<file path="src/rtl/bus_arbiter_pkg.sv">
// rtl/bus_arbiter_pkg.sv - shared state type and default parameters for bus_arbiter
package bus_arbiter_pkg;

    typedef enum logic {
        IDLE  = 1'b0,
        OWNED = 1'b1
    } arb_state_t;

    localparam int DEF_DATA_WIDTH  = 16;
    localparam int DEF_NUM_MASTERS = 4;
    localparam int DEF_TIMEOUT     = 64;

endpackage

</file>
<file path="src/rtl/bus_arbiter_rr_pick.sv">
// rtl/bus_arbiter_rr_pick.sv - combinational round-robin pick: first set req bit at or after ptr
module rr_pick import bus_arbiter_pkg::*; #(
    parameter int p_num_masters = DEF_NUM_MASTERS,
    parameter int p_idx_w       = $clog2(p_num_masters)
) (
    input  logic [p_num_masters-1:0] req,
    input  logic [p_idx_w-1:0]       ptr,
    output logic                     valid,
    output logic [p_idx_w-1:0]       index
);

    localparam int                 p_sum_w = p_idx_w + 1;
    localparam logic [p_sum_w-1:0] c_n     = p_sum_w'(p_num_masters);

    logic [p_sum_w-1:0] pos;

    always_comb begin
        valid = 1'b0;
        index = '0;
        pos   = '0;
        // Scan from the farthest slot back toward ptr so the nearest requester writes last.
        for (int k = p_num_masters - 1; k >= 0; k--) begin
            pos = {1'b0, ptr} + p_sum_w'(k);
            if (pos >= c_n) begin
                pos = pos - c_n;
            end
            if (req[pos[p_idx_w-1:0]]) begin
                valid = 1'b1;
                index = pos[p_idx_w-1:0];
            end
        end
    end

endmodule

</file>
<file path="src/rtl/bus_arbiter.sv">
// rtl/bus_arbiter.sv - round-robin arbiter for a shared OR-bus; BUS_ARBITER_TIMEOUT_EN adds forced release
module bus_arbiter import bus_arbiter_pkg::*; #(
    parameter int p_data_width  = DEF_DATA_WIDTH,
    parameter int p_num_masters = DEF_NUM_MASTERS,
    parameter int p_timeout     = DEF_TIMEOUT
) (
    input  logic                                  i_w_clk,
    input  logic                                  i_w_reset,
    input  logic [p_num_masters-1:0]              i_w_req,
    input  logic [p_num_masters-1:0]              i_w_done,
    input  logic [p_num_masters*p_data_width-1:0] i_w_data,
    output logic [p_num_masters-1:0]              o_w_grant,
    output logic [$clog2(p_num_masters)-1:0]      o_w_owner,
    output logic                                  o_w_busy,
    output logic [p_data_width-1:0]               o_w_bus,
    output logic                                  o_w_timeout
);

    localparam int                       p_idx_w = $clog2(p_num_masters);
    localparam logic [p_idx_w-1:0]       c_last  = p_idx_w'(p_num_masters - 1);
    localparam logic [p_num_masters-1:0] c_one   = p_num_masters'(1);

    arb_state_t               state;
    arb_state_t               state_nxt;
    logic [p_idx_w-1:0]       rr_ptr;
    logic [p_idx_w-1:0]       ptr_nxt;
    logic [p_idx_w-1:0]       owner_nxt;
    logic [p_idx_w-1:0]       pick_idx;
    logic [p_num_masters-1:0] grant_nxt;
    logic                     busy_nxt;
    logic                     pick_valid;
    logic                     owner_release;
    logic [p_data_width-1:0]  words [p_num_masters];

    rr_pick #(
        .p_num_masters (p_num_masters),
        .p_idx_w       (p_idx_w)
    ) u_rr_pick (
        .req   (i_w_req),
        .ptr   (rr_ptr),
        .valid (pick_valid),
        .index (pick_idx)
    );

    for (genvar k = 0; k < p_num_masters; k++) begin : g_words
        assign words[k] = i_w_data[k*p_data_width +: p_data_width];
    end

    // Only the owner's own strobes matter; everyone else is ignored while OWNED.
    assign owner_release = i_w_done[o_w_owner] | ~i_w_req[o_w_owner];

`ifdef BUS_ARBITER_TIMEOUT_EN
    localparam int                 p_cnt_w    = $clog2(p_timeout + 1);
    localparam logic [p_cnt_w-1:0] c_tmo_last = p_cnt_w'(p_timeout - 1);

    logic [p_cnt_w-1:0] tmo_cnt;
    logic               tmo_hit;
    logic               timeout_nxt;

    assign tmo_hit = (tmo_cnt == c_tmo_last);

    // tmo_cnt holds the number of OWNED cycles already completed by the current owner.
    always_ff @(posedge i_w_clk) begin
        if (i_w_reset) begin
            tmo_cnt     <= '0;
            o_w_timeout <= 1'b0;
        end else begin
            o_w_timeout <= timeout_nxt;
            if (state == OWNED && state_nxt == OWNED) begin
                tmo_cnt <= tmo_cnt + 1'b1;
            end else begin
                tmo_cnt <= '0;
            end
        end
    end
`else
    logic unused_tmo_cfg;
    assign unused_tmo_cfg = |p_timeout;
    assign o_w_timeout    = 1'b0;
`endif

    always_comb begin
        state_nxt = state;
        grant_nxt = '0;
        owner_nxt = o_w_owner;
        busy_nxt  = 1'b0;
        ptr_nxt   = rr_ptr;
`ifdef BUS_ARBITER_TIMEOUT_EN
        timeout_nxt = 1'b0;
`endif
        case (state)
            IDLE: begin
                if (pick_valid) begin
                    state_nxt = OWNED;
                    grant_nxt = c_one << pick_idx;
                    owner_nxt = pick_idx;
                    busy_nxt  = 1'b1;
                    ptr_nxt   = (pick_idx == c_last) ? '0 : pick_idx + 1'b1;
                end
            end
            OWNED: begin
                grant_nxt = o_w_grant;
                busy_nxt  = 1'b1;
                if (owner_release) begin
                    state_nxt = IDLE;
                    grant_nxt = '0;
                    busy_nxt  = 1'b0;
                end
`ifdef BUS_ARBITER_TIMEOUT_EN
                else if (tmo_hit) begin
                    state_nxt   = IDLE;
                    grant_nxt   = '0;
                    busy_nxt    = 1'b0;
                    timeout_nxt = 1'b1;
                end
`endif
            end
            default: begin
                state_nxt = IDLE;
            end
        endcase
    end

    always_ff @(posedge i_w_clk) begin
        if (i_w_reset) begin
            state     <= IDLE;
            rr_ptr    <= '0;
            o_w_grant <= '0;
            o_w_owner <= '0;
            o_w_busy  <= 1'b0;
        end else begin
            state     <= state_nxt;
            rr_ptr    <= ptr_nxt;
            o_w_grant <= grant_nxt;
            o_w_owner <= owner_nxt;
            o_w_busy  <= busy_nxt;
        end
    end

    // Idle sources must drive zero onto the OR-bus.
    always_comb begin
        o_w_bus = '0;
        if (o_w_busy) begin
            o_w_bus = words[o_w_owner];
        end
    end

endmodule

</file>
<file path="config.mk">
export PLATFORM = asap7
export DESIGN_NAME = bus_arbiter
export DESIGN_NICKNAME = d
export VERILOG_FILES = /design/src/rtl/bus_arbiter_pkg.sv /design/src/rtl/bus_arbiter_rr_pick.sv /design/src/rtl/bus_arbiter.sv
export SDC_FILE = /design/constraint.sdc
export NUM_CORES = 1
export LEC_CHECK = 0
export BUFFER_PORTS_ARGS = -buffer_cell BUFx2_ASAP7_75t_R
export CORE_MARGIN = 0.5
export CORE_UTILIZATION = 25
export CORNER = BC
export DETAILED_ROUTE_END_ITERATION = 8
export GPL_TIMING_DRIVEN = 1
export PLACE_DENSITY = 0.61
export SLEW_MARGIN = 0
export SYNTH_ARGS = -nofsm -noshare
export SYNTH_HDL_FRONTEND = slang
export SYNTH_SLANG_ARGS = --single-unit
</file>
<file path="constraint.sdc">
# times in ps, capacitances in fF
create_clock -name i_w_clk -period 215 [get_ports i_w_clk]
set_clock_uncertainty 20 [all_clocks]
set_input_delay 10.75 -clock i_w_clk [delete_from_list [all_inputs] [get_ports i_w_clk]]
set_output_delay 10.75 -clock i_w_clk [all_outputs]
set_load 5 [all_outputs]
</file>
### After elaboration in Yosys (flattened, before gate mapping)

Cells that the tools add are included.
W data, S select, Z words.

* output and inout port bits: 24
* memories kept: 0
* RAM bits: 0
* register bits: 9
* bits in read-only memories: 0
* logic and storage cells: 65
* bits of input ports: 74
* bits in latches: 0

* $mul: 0
* equal/unequal tests: 2
* bitwise logic cells: 4
* reduce and logical (&&, ||, !) cells: 1
* muxes and demuxes: 35
* order comparisons: 10
* add/sub/neg operators: 8
* div/mod/pow operators: 0
* shifts and indexed selects: 1

Operator list (count)
* $mux W16: 3
* $bmux W16 S2: 1
* $mux W2: 9
* $lt A2 B3 Y1 const B: 5
* $bmux W1 S2: 6
* $ge A3 B3 Y1 const B: 4
* $mux W1: 12
* $mux W4: 2
* $pmux W4 S2: 1
* $sub A2 B1 Y2 const B: 4
* $add A2 B2 Y3 const B: 2
* $shl A1 B2 Y4 const A: 1
* $add A2 B1 Y3 const B: 1
* $ge A2 B3 Y1 const B: 1
* $not A2 Y3: 1
* $add A2 B1 Y2 const B: 1
* $eq A2 B2 Y1 const B: 1
* $ne A2 B1 Y1 const B: 1
* $not A1 Y1: 2
* $pmux W1 S2: 1
* $reduce_and A2 Y1: 1
* $or A1 B1 Y1: 1

### Depth between registers and ports, before layout

Gate-level depths: netlist of the first run.

* word-level depth: 12
* depth in mapped cells: 6
* mapped depth without buffers: 5

### By module

A second synthesis of the first run with hierarchy kept.

* cell total of the unflattened synthesis: 187
* area total of the unflattened synthesis: 18.312 um2

By module, submodules not included
* bus_arbiter: times used 1, area each 17.044 um2, seq. area each 2.624 um2, cells each 173
* rr_pick: times used 1, area each 1.268 um2, seq. area each 0.000 um2, cells each 14

### Worst setup path after synthesis of the first run

Ideal clock, no wire load.

* kind: flip-flop to output port
* start point: register o_w_owner[0]
* end point: output port o_w_bus[0]
* stages on the path, launching flop included: 7
* slack: 33.6 ps
* path buffers: 3
* arrival time: 150.7 ps
* cells stage by stage: DFFHQNx1 BUFx12f INVx5 BUFx4f BUFx3 AO21x1 OA211x2

* longest elaborated chain between the ends: 5

Ends and longest elaborated chain
* start: declaration: line bus_arbiter.sv:13 `output logic [$clog2(p_num_masters)-1:0] o_w_owner,`
* start signal: assignment: line bus_arbiter.sv:135 `o_w_owner <= owner_nxt;`
* $not A2 Y3 (not written as such): line bus_arbiter.sv:144 `o_w_bus = words[o_w_owner];`
* $bmux W16 S2: line bus_arbiter.sv:144
* $mux W16 (not written as such) (2 in a row): line bus_arbiter.sv:144
* $mux W16: line bus_arbiter.sv:143 `if (o_w_busy) begin`
* end: declaration: line bus_arbiter.sv:15 `output logic [p_data_width-1:0] o_w_bus,`

No other way between the ends. The select of a mux whose other input is x is not followed.

### Worst setup path after layout of the first run

* start point: register o_w_owner[0]
* end point: output port o_w_bus[4]

Same word-level chain as after synthesis.

==> flow_summary_export.csv, run 1 <==
group,metric,value,unit
run_status,status,"finished with violations",
run_status,violations,"negative setup slack",
timing,fmax,4470,MHz
placed_design,dpl_cell_area,25.2,um^2
synthesis,ys_seq_area_share,14.9,%
synthesis,yosys.cell_types.count,27,
synthesis,synthesis.area,17.7,um^2
layout,stdcell_area,27.9,um^2
detailed_routing,vias,1841,
timing,slew_headroom,77.7,%
timing,final.min_clock_period,224,ps
global_route,grt_max_degree,35,
synthesis,synthFlopType,"DFFHQNx1",
layout,fin_nets,339,
detailed_routing,routed_via_density,5.68,
timing,hold_viol,0,
timing,fin_hold_ws,6.52,ps
global_route,groute.usage.overall,7.13,%
critical_path,r2r_slack,9,ps
clock_network,clock_latency,28,ps
synthesis,netlist_top_cells_area,"AND2x2, AO21x1, DFFHQNx1",
clock_network,cts.clk_slew.worst_paths,13,ps
timing,fin_crit_sh,104,%
timing,tightestPinTransition,71.3,ps
floorplanning,fp.dieH,9.41,um
min_path,hold_class,"in2reg",
synthesis,yosysTopAreaCell,"AND2x2",
clock_network,cts.sinks,9,
synthesis,synth_nets,241,
critical_path,crit_path_start_kind,"register",
floorplanning,pin_count,98,
power_and_ir_drop,power_leakage,20.4,nW
layout,layoutNonFillerInstCount,324,
critical_path,crit_type,"reg2out",
synthesis,ys_ff_latch,9,
timing,fin_ws,-8.76,ps
synthesis,syn_area_per_cell,0.106,um^2
placed_design,dp_hpwl,373,um
detailed_routing,routed_wl,515,um
detailed_routing,drc,0,
detailed_routing,wire_per_inst,1.59,um
critical_path,required,184,ps
timing,rsz0062_at_grt,"true",
synthesis,postSynth.asyncResetShare,0,%
clock_network,clk_path_buf_depth,2,
run,cap_violations,0,
global_route,grt_first_pass_wirelength,817,um
global_route,grt_pass1_vias,1938,
critical_path,worstReg2RegStart,"o_w_owner[0]$_SDFFE_PP0P_",
floorplanning,die_w,9.41,um
synthesis,yosysMostFrequentCell,"AND2x2",
power_and_ir_drop,irDropWorstVdd,0.00321,V
placed_design,numPortBuffers,96,
critical_path,cp_max_fo,5,
floorplanning,core_area,67.4,um^2
clock_network,cts-root-buf,"BUFx2",
clock_network,htreeDepth,1,
synthesis,synth_top_area_share,18.3,%
timing,setup_tns,-124,ps
timing,setup_viol,16,
synthesis,synth_common_cells,"AND2x2, AO21x1, OA211x2",
critical_path,cp-startpoint,"o_w_owner[0]$_SDFFE_PP0P_",
layout,area_growth,58.0,%
global_route,globalRouteOverflowTotal,0,
power_and_ir_drop,finalPower,0.000401,W
placed_design,post-place-cells,313,
critical_path,cp-end-kind,"output port",
detailed_routing,dr.pass1.iters,2,
clock_network,cts_made_buffers,3,
floorplanning,die-area,88.5,um^2
detailed_routing,drtAntennaViolNets,0,
placed_design,place.gp.congestion,0.512,
critical_path,critPathCapture,"o_w_bus[4]",
layout,diodes,0,
power_and_ir_drop,p_per_area,14400,nW/um^2
synthesis,ys_warn_count,1,
layout,final_layout_size_suffix_gt1_share,74.2,%
detailed_routing,drt_iter0_markers,22,
floorplanning,initial_core_util,26.2,%
clock_network,cts_tree,"done",
timing,drv_slew,0,
critical_path,regToRegEndpoint,"o_w_grant[1]$_SDFFE_PP0P_",
floorplanning,rows,30,
critical_path,crit_arrival,193,ps
critical_path,rr_worst_depth,5,
synthesis,syn_inst,167,
==> layer usage <==
layer | GRT usage [%] | routed length (um)
M6 | 0 | 0
M5 | 2.09 | 31
M7 | 0 | 0
M3 | 14.9 | 234
M2 | 14.2 | 185
M4 | 3.36 | 63
==> area by class of cell <==
| class | count | area [um^2] |
|---|---|---|
| clock buffer | 4 | 0.292 |
| fill | 372 | 39.4 |
| inverter | 13 | 0.773 |
| multi-input combinational | 132 | 13.2 |
| sequential | 9 | 2.64 |
| tap | 60 | 1.75 |
| tie | 1 | 0.0437 |
| timing repair buffer | 105 | 9.23 |
==> cells in the final DEF (no fill, tap or decap), types with 2 or more instances in the layout <==
cell type	Yosys	final
AND2x2	37	32
AO21x1	33	33
BUFx6f	1	18
DFFHQNx1	9	8
NOR2x1	5	5
AO32x2	4	4
AOI211x1	2	2
INVx3	2	2
OA211x2	18	18
INVx1	10	10
OA21x2	5	5
BUFx2	5	87
BUFx3	3	2
AO221x1	2	2
OR2x2	16	16
AND2x4	0	5
OR3x1	3	3
==> registers in the layout, summed over array words and instances, names as in the netlist <==
name       cells
rr_ptr         2
o_w_grant      4
o_w_owner      2
state          1
==> what timing repair did <==
item                       4_1_cts  5_1_grt
hold endpoints to repair         3        0
pin swaps                        1        6
setup endpoints to repair       16       16
gates resized for setup         51       16
cloned                           3        0
hold buffers                     3        0
setup buffers                    1        0
==> how the worst min path moves through the flow <==
stage,cells after the start,startpoint,slack [ps],end
floorplan,1,i_w_reset,-14,rr_ptr[0]$_SDFFE_PP0P_
global placement,2,i_w_reset,4,rr_ptr[0]$_SDFFE_PP0P_
detailed placement,2,i_w_reset,4,rr_ptr[0]$_SDFFE_PP0P_
CTS,5,i_w_req[1],6,o_w_grant[2]$_SDFFE_PP0P_
global route,5,i_w_req[1],7,o_w_grant[2]$_SDFFE_PP0P_
finish,5,i_w_req[1],7,o_w_grant[2]$_SDFFE_PP0P_
==> critical path, cell delays in order, from the launching register on <==
cell	delay [ps]
DFFHQNx2	54
BUFx12f	21
AND2x2	16
AO21x1	15
OR2x2	15
OA211x2	26
BUFx6f	15
==> kinds of logic (layout without fill, tap and decap cells) <==
family                    Yosys count  count (layout)  share of synthesized area [%]
and+or+nand+nor                    64              64                           32.1
DFF                                 9               9                           14.9
other                               1               1                          0.248
buffers and inverters              25             122                           11.9
xor gates and xnor gates            1               1                          0.908
AOI/OAI and AO/OA                  67              67                           40.0
==> power by group <==
group | switching (W) | total (W) | internal [W]
Sequential | 0.00000702 | 0.0000818 | 0.0000748
Clock | 0.0000222 | 0.0000467 | 0.0000246
Combinational | 0.000118 | 0.000272 | 0.000155
Total | 0.000147 | 0.000401 | 0.000254
==> through the flow <==
step / utilization, % / setup slack [ps]
2_1_floorplan: - / 33.6
5_1_grt: 41.5 / -14.7
3_5_place_dp: 37.5 / 4.77
3_3_place_gp: 37.5 / 4.86
4_1_cts: 40.6 / -8.57
6_report: 41.5 / -8.76
(Power assumes the default switching activity.)
==> run 2, diff against run 1 <==
- ABC_AREA: unset -> 1
- CORE_ASPECT_RATIO: unset -> 0.8
- PLACE_DENSITY: 0.61 -> 0.59
==> run 2 against run 1 <==
  * The run now ends clean
  * Global-route usage fell by 0.58 points
  * Die area increased by 22%
  * Total power increased to 3.3 times the previous value
  * Worst setup slack better by 10 ps
  * Clock-buffer cell count unchanged
  * Sequential share of layout area down 1.2 points
  * Sequential power rose by 61%
  * Non-clock buffer count grew 14
  * Utilization is 3.2 points lower
  * Final area rose by 16%
==> flow_summary_export.csv, run 2 <==
group,metric,value,unit
run_status,status,"finished, final reports clean",
clock_network,cts.clk_slew.worst_paths,14,ps
detailed_routing,drc,0,
synthesis,yosysMostFrequentCell,"OA21x2",
placed_design,dp_hpwl,471,um
clock_network,clock_latency,29,ps
critical_path,r2r_slack,1,ps
critical_path,crit_arrival,215,ps
synthesis,synth_nets,282,
floorplanning,die-area,108,um^2
timing,fmax,4680,MHz
clock_network,htreeDepth,1,
synthesis,yosysTopAreaCell,"OA21x2",
power_and_ir_drop,power_leakage,22.0,nW
power_and_ir_drop,finalPower,0.00132,W
floorplanning,fp.dieH,9.40,um
clock_network,clk_path_buf_depth,2,
run,cap_violations,0,
floorplanning,rows,30,
critical_path,cp-end-kind,"register",
layout,final_layout_size_suffix_gt1_share,74.6,%
layout,final_util,38.2,%
placed_design,place.gp.congestion,0.547,
detailed_routing,drt_iter0_markers,48,
layout,layout_commonest_cell,"BUFx2",
layout,area_growth,46.3,%
global_route,grt_pass1_vias,2126,
synthesis,synth_common_cells,"OA21x2, INVx1, NAND2x1",
synthesis,syn_area_per_cell,0.106,um^2
synthesis,synthFlopType,"DFFHQNx1",
layout,multi_input_area,17.0,um^2
floorplanning,die_w,11.5,um
synthesis,ys_ff_latch,9,
detailed_routing,routed_wl,593,um
detailed_routing,vias,2199,
timing,slew_headroom,83.7,%
floorplanning,initial_core_util,26.1,%
detailed_routing,drtAntennaViolNets,0,
critical_path,regToRegEndpoint,"o_w_grant[3]$_SDFFE_PP0P_",
layout,diodes,0,
global_route,globalRouteOverflowTotal,0,
placed_design,dpl_worst_slack,-4.38,ps
timing,final.min_clock_period,214,ps
clock_network,cts_tree,"done",
layout,regMostFlops,"o_w_grant",
layout,fillers,442,
synthesis,postSynth.asyncResetShare,0,%
synthesis,ys_warn_count,1,
critical_path,crit_type,"reg2reg",
min_path,min_delay_path_depth,5,
power_and_ir_drop,irDropWorstVdd,0.00815,V
clock_network,cts_made_buffers,3,
global_route,grt_max_degree,34,
critical_path,rr_worst_depth,9,
global_route,grt_first_pass_wirelength,941,um
layout,final_cell_mix,"BUFx2, OA21x2, BUFx3",
synthesis,synth_top_area_share,38.4,%
detailed_routing,wire_per_inst,1.58,um
min_path,hold_class,"in2reg",
critical_path,cp_max_fo,7,
synthesis,netlist_top_cells_area,"OA21x2, DFFHQNx1, NOR2x2",
min_path,hold_start,"i_w_reset",
timing,tightestPinTransition,52.1,ps
synthesis,syn_inst,208,
clock_network,cts.sinks,9,
timing,drv_slew,0,
critical_path,worstReg2RegStart,"rr_ptr[0]$_SDFFE_PP0P_",
clock_network,cts-root-buf,"BUFx2",
global_route,groute.usage.overall,6.55,%
critical_path,crit_path_start_kind,"register",
layout,regArea,2.65,um^2
timing,setup_viol,0,
layout,largest_reg_flops,4,
timing,fin_ws,1.31,ps
placed_design,numPortBuffers,96,
power_and_ir_drop,p_per_area,40800,nW/um^2
detailed_routing,routed_via_density,5.86,
synthesis,yosys.cell_types.count,23,
synthesis,synthesis.area,22.1,um^2
min_path,whs_endpoint,"state$_SDFF_PP0_",
floorplanning,core_area,84.4,um^2
timing,hold_viol,0,
detailed_routing,dr.pass1.iters,3,
layout,fin_nets,390,
timing,rsz0062_at_grt,"true",
layout,reg_top3,"o_w_grant (4), o_w_owner (2), rr_ptr (2)",
critical_path,required,216,ps
floorplanning,pin_count,98,
timing,fin_crit_sh,99.4,%
synthesis,ys_seq_area_share,11.9,%
-- run 2: cell types whose count changed in the layout (fill, tap and decap cells not counted), sizes merged, moves of 5 or more --
cell,before,now
AND3,1,6
AND2,37,3
AO21,33,4
OAI21,0,6
OA21,5,83
OR2,16,0
NOR2,5,18
OA211,18,0
AOI21,1,13
BUF,109,123
NAND2,1,19
INV,13,24
-- run 2: area by class of cell --
class	count	area share, %
clock buffer	4	0.904
inverter	24	3.66
multi-input combinational	158	52.6
sequential	9	8.22
tap	60	5.42
tie	1	0.136
timing repair buffer	119	29.1
-- run 2: cells by family (layout without fill, tap and decap cells) --
kind of cell | Yosys count | in the layout | synth area share [%]
AND/OR/NAND/NOR | 49 | 49 | 24.0
XOR/XNOR | 1 | 1 | 0.727
flip-flops | 9 | 9 | 11.9
buffers and inverters | 40 | 147 | 11.6
AO/OA/AOI/OAI | 108 | 108 | 51.6
other | 1 | 1 | 0.198
-- run 2: worst max-delay path by stage --
stage	start	end	slack (ps)	depth (start not counted)
global placement	rr_ptr[0]$_SDFFE_PP0P_	rr_ptr[1]$_SDFFE_PP0P_	-3	10
floorplan	rr_ptr[0]$_SDFFE_PP0P_	o_w_owner[0]$_SDFFE_PP0P_	-0.4	8
finish	rr_ptr[0]$_SDFFE_PP0P_	o_w_grant[3]$_SDFFE_PP0P_	1	9
CTS	rr_ptr[0]$_SDFFE_PP0P_	o_w_grant[3]$_SDFFE_PP0P_	0.3	9
detailed placement	rr_ptr[0]$_SDFFE_PP0P_	rr_ptr[1]$_SDFFE_PP0P_	-4	10
global route	rr_ptr[0]$_SDFFE_PP0P_	o_w_grant[3]$_SDFFE_PP0P_	-6	9
-- run 2: critical path: stages (launching register included) --
cell      delay (ps)
DFFHQNx2          53
BUFx6f            23
NAND2x2           12
AOI21x1           12
BUFx3             15
NOR2x1             8
NAND2x1            9
AOI211x1          26
OAI21x1           15
AOI21x1           10
-- run 2: per-layer routing --
metal / track usage [%] / vias up / routed length (um)
M5: 3.25 / 0 / 41
M3: 10.6 / 134 / 237
M2: 16.5 / 1092 / 250
M1: - / 914 / -
M7: 0 / - / 0
M6: 0 / 0 / 0
M4: 1.94 / 59 / 63
-- run 2: repair_timing --
| item | 4_1_cts | 5_1_grt |
|---|---|---|
| gates cloned | 0 | 1 |
| setup endpoints to repair | 18 | 22 |
| setup buffers | 0 | 2 |
| pin swaps | 2 | 7 |
| hold buffers | 3 | 0 |
| resized for setup | 7 | 11 |
| endpoints found under the hold margin | 9 | 0 |
-- run 2: metrics by stage --
stage	setup TNS (ps)	instance area [um^2]	std cells	hold WS, ps
finish	0	32.3	375	5.12
detailed placement	-19.2	31.1	365	7.06
global placement	-11.4	31.1	365	6.67
CTS	0	31.7	372	4.01
floorplan	-0.434	22.1	208	4.54
global route	-32.1	32.3	375	5.32
-- run 2: report_power, final --
group	switching (W)	total (W)	internal, W
Combinational	0.000584	0.00114	0.000551
Sequential	0.0000227	0.000132	0.000109
Clock	0.0000240	0.0000486	0.0000246
==> run 3, diff against run 2 <==
- BUFFER_PORTS_ARGS: -buffer_cell BUFx2_ASAP7_75t_R -> -buffer_cell BUFx4_ASAP7_75t_R
- CORE_UTILIZATION: 25 -> 31
- CTS_BUF_LIST: unset -> BUFx4_ASAP7_75t_R
- PLACE_DENSITY: 0.59 -> 0.68
==> run 3 against run 2 <==
  * Fmax is 0.15% higher
  * Worst hold slack worse by 0.50 ps
  * Die area is 18% lower
  * Via count is 1.1% higher
  * Total power is 9.7% higher
  * Critical path depth stayed put
  * Global-route usage is 1.6 points higher
  * Wire length is 0.34% lower
  * Final area is 11% higher
  * Clock power is 36% higher
  * Critical endpoint is now rr_ptr[1]$_SDFFE_PP0P_
==> flow_summary_export.csv, run 3 (synthesis results as in run 2) <==
group,metric,value,unit
layout,layout_commonest_cell,"BUFx4",
floorplanning,die_w,10.4,um
detailed_routing,wire_per_inst,1.58,um
power_and_ir_drop,seqPwrFrac,8.9,%
power_and_ir_drop,pwr-share-comb,86.5,%
timing,tightestPinTransition,53.5,ps
layout,layoutNonFillerInstCount,373,
placed_design,numPortBuffers,96,
floorplanning,core_area,68.1,um^2
clock_network,cts_tree,"done",
global_route,globalRouteOverflowTotal,0,
layout,largest_reg_flops,4,
clock_network,clock_latency,35,ps
floorplanning,fp.dieH,8.55,um
power_and_ir_drop,power_leakage,26.8,nW
clock_network,cts.clk_slew.worst_paths,11,ps
power_and_ir_drop,switching_power,0.000647,W
layout,final_cell_mix,"BUFx4, OA21x2, INVx1, BUFx3",
critical_path,crit_path_start_kind,"register",
timing,hold_viol,0,
run_status,status,"finished, final reports clean",
run,cap_violations,0,
timing,fin_ws,1.63,ps
layout,fillers,356,
layout,regMostFlops,"o_w_grant",
detailed_routing,routed_via_density,5.96,
power_and_ir_drop,irDropWorstVdd,0.00889,V
layout,final_layout_size_suffix_gt1_share,74.9,%
clock_network,clk_path_buf_depth,2,
clock_network,cts_made_buffers,3,
timing,slew_headroom,83.3,%
global_route,grt_max_degree,34,
detailed_routing,drtAntennaViolNets,0,
power_and_ir_drop,finalPower,0.00144,W
critical_path,worstReg2RegStart,"rr_ptr[0]$_SDFFE_PP0P_",
power_and_ir_drop,p_clk_share,4.6,%
timing,rsz0062_at_grt,"true",
critical_path,cpPeakStageDelay,51,ps
critical_path,crit_arrival,220,ps
timing,drv_slew,0,
global_route,grt_first_pass_wirelength,935,um
detailed_routing,wl_m3,243,um
critical_path,required,221,ps
critical_path,crit_type,"reg2reg",
power_and_ir_drop,switching_share,44.9,%
layout,diodes,0,
layout,area_growth,63.1,%
detailed_routing,drc,0,
detailed_routing,m4_length,56,um
clock_network,htreeDepth,1,
critical_path,worstPathCellList,"XOR2x2 > INVx3 > NAND2x2 > NAND2x1 > OAI21x1 > NOR2x2 > NOR2x2 > AOI21x1 > AOI21x1",
placed_design,post-place-cells,360,
critical_path,cpMaxStageDelayCell,"DFFHQNx2",
timing,fin_crit_sh,99.2,%
global_route,groute.usage.overall,8.13,%
detailed_routing,routed_wl,591,um
min_path,hold_start,"i_w_reset",
detailed_routing,wl_m2,248,um
floorplanning,rows,27,
critical_path,cp-end-kind,"register",
power_and_ir_drop,p_int,0.000796,W
floorplanning,die-area,89.1,um^2
floorplanning,pin_count,98,
global_route,grt_pass1_vias,2090,
critical_path,cp_max_fo,5,
detailed_routing,dr.pass1.iters,3,
timing,final.min_clock_period,213,ps
critical_path,cp-startpoint,"rr_ptr[0]$_SDFFE_PP0P_",
layout,fin_nets,394,
layout,reg_top3,"o_w_grant (4), o_w_owner (2), rr_ptr (2)",
min_path,hold_class,"in2reg",
clock_network,cts.sinks,9,
floorplanning,initial_core_util,32.4,%
placed_design,dp_hpwl,488,um
detailed_routing,drt_iter0_markers,55,
timing,fmax,4690,MHz
placed_design,place.gp.congestion,0.589,
power_and_ir_drop,p_per_area,40100,nW/um^2
placed_design,dpl_worst_slack,-6.92,ps
clock_network,cts-root-buf,"BUFx4",
detailed_routing,vias,2224,
timing,setup_viol,0,
-- run 3: changes by cell type in the layout (fill, tap and decap cells not counted), sizes merged --
cell	change
BUF	+4
-- run 3: routing by layer --
layer  up-vias  global-route usage, %  part of all wire (%)
M1         922                      -                     -
M2        1094                   19.8                    42
M3         147                   14.0                    41
M4          61                   2.30                   9.5
M5           0                   3.46                   7.1
M6           0                      0                     0
M7           -                      0                     0
-- run 3: worst max-delay path: cells and delay by family, from the launching register on --
kind | cells | cell delay, ps
AOI/OAI and AO/OA | 3 | 37
xor gates and xnor gates | 1 | 37
buffers and inverters | 1 | 11
DFF | 1 | 51
and+or+nand+nor | 4 | 46
-- run 3: worst paths after layout --
path              depth (start not counted)                   endpoint  slack [ps]
setup / recovery                          9     rr_ptr[1]$_SDFFE_PP0P_           2
hold / removal                            5  o_w_grant[3]$_SDFFE_PP0P_           5
setup reg to reg                          9     rr_ptr[1]$_SDFFE_PP0P_           2
hold reg to reg                           2  o_w_grant[0]$_SDFFE_PP0P_          26
-- run 3: final cells by class --
class / instances / area [um^2] / share of cell area [%]
tie: 1 / 0.0437 / 0.122
timing repair buffer: 123 / 13.1 / 36.4
inverter: 24 / 1.18 / 3.28
sequential: 9 / 2.64 / 7.34
multi-input combinational: 158 / 17.0 / 47.3
clock buffer: 4 / 0.408 / 1.13
tap: 54 / 1.57 / 4.38
-- run 3: repair_timing --
| action | in CTS | in global routing |
|---|---|---|
| setup endpoints to repair | 18 | 24 |
| hold buffers | 3 | 0 |
| gates resized for setup | 4 | 24 |
| setup buffers | 5 | 0 |
| hold endpoints to repair | 9 | 0 |
| gates cloned | 0 | 1 |
| pin swaps | 3 | 12 |
-- run 3: power by group through the flow --
stage           Clock, W  Combinational (W)  Sequential [W]
2_1_floorplan          0           0.000921        0.000124
3_3_place_gp           0            0.00116        0.000130
3_5_place_dp           0            0.00116        0.000130
4_1_cts        0.0000671            0.00120        0.000127
5_1_grt        0.0000696            0.00129        0.000129
6_report       0.0000662            0.00125        0.000128
-- run 3: metrics by stage --
step                      TNS, ps  hold slack (ps)  utilization [%]  instance area (um^2)
final                           0             4.63             52.8                  36.0
after global routing        -15.1             4.92             52.8                  36.0
after CTS                       0             4.10             51.5                  35.1
after detailed placement    -22.9             7.66             49.8                  33.9
after global placement      -3.95             7.46             49.8                  33.9
after floorplan            -0.434             4.54                -                  22.1
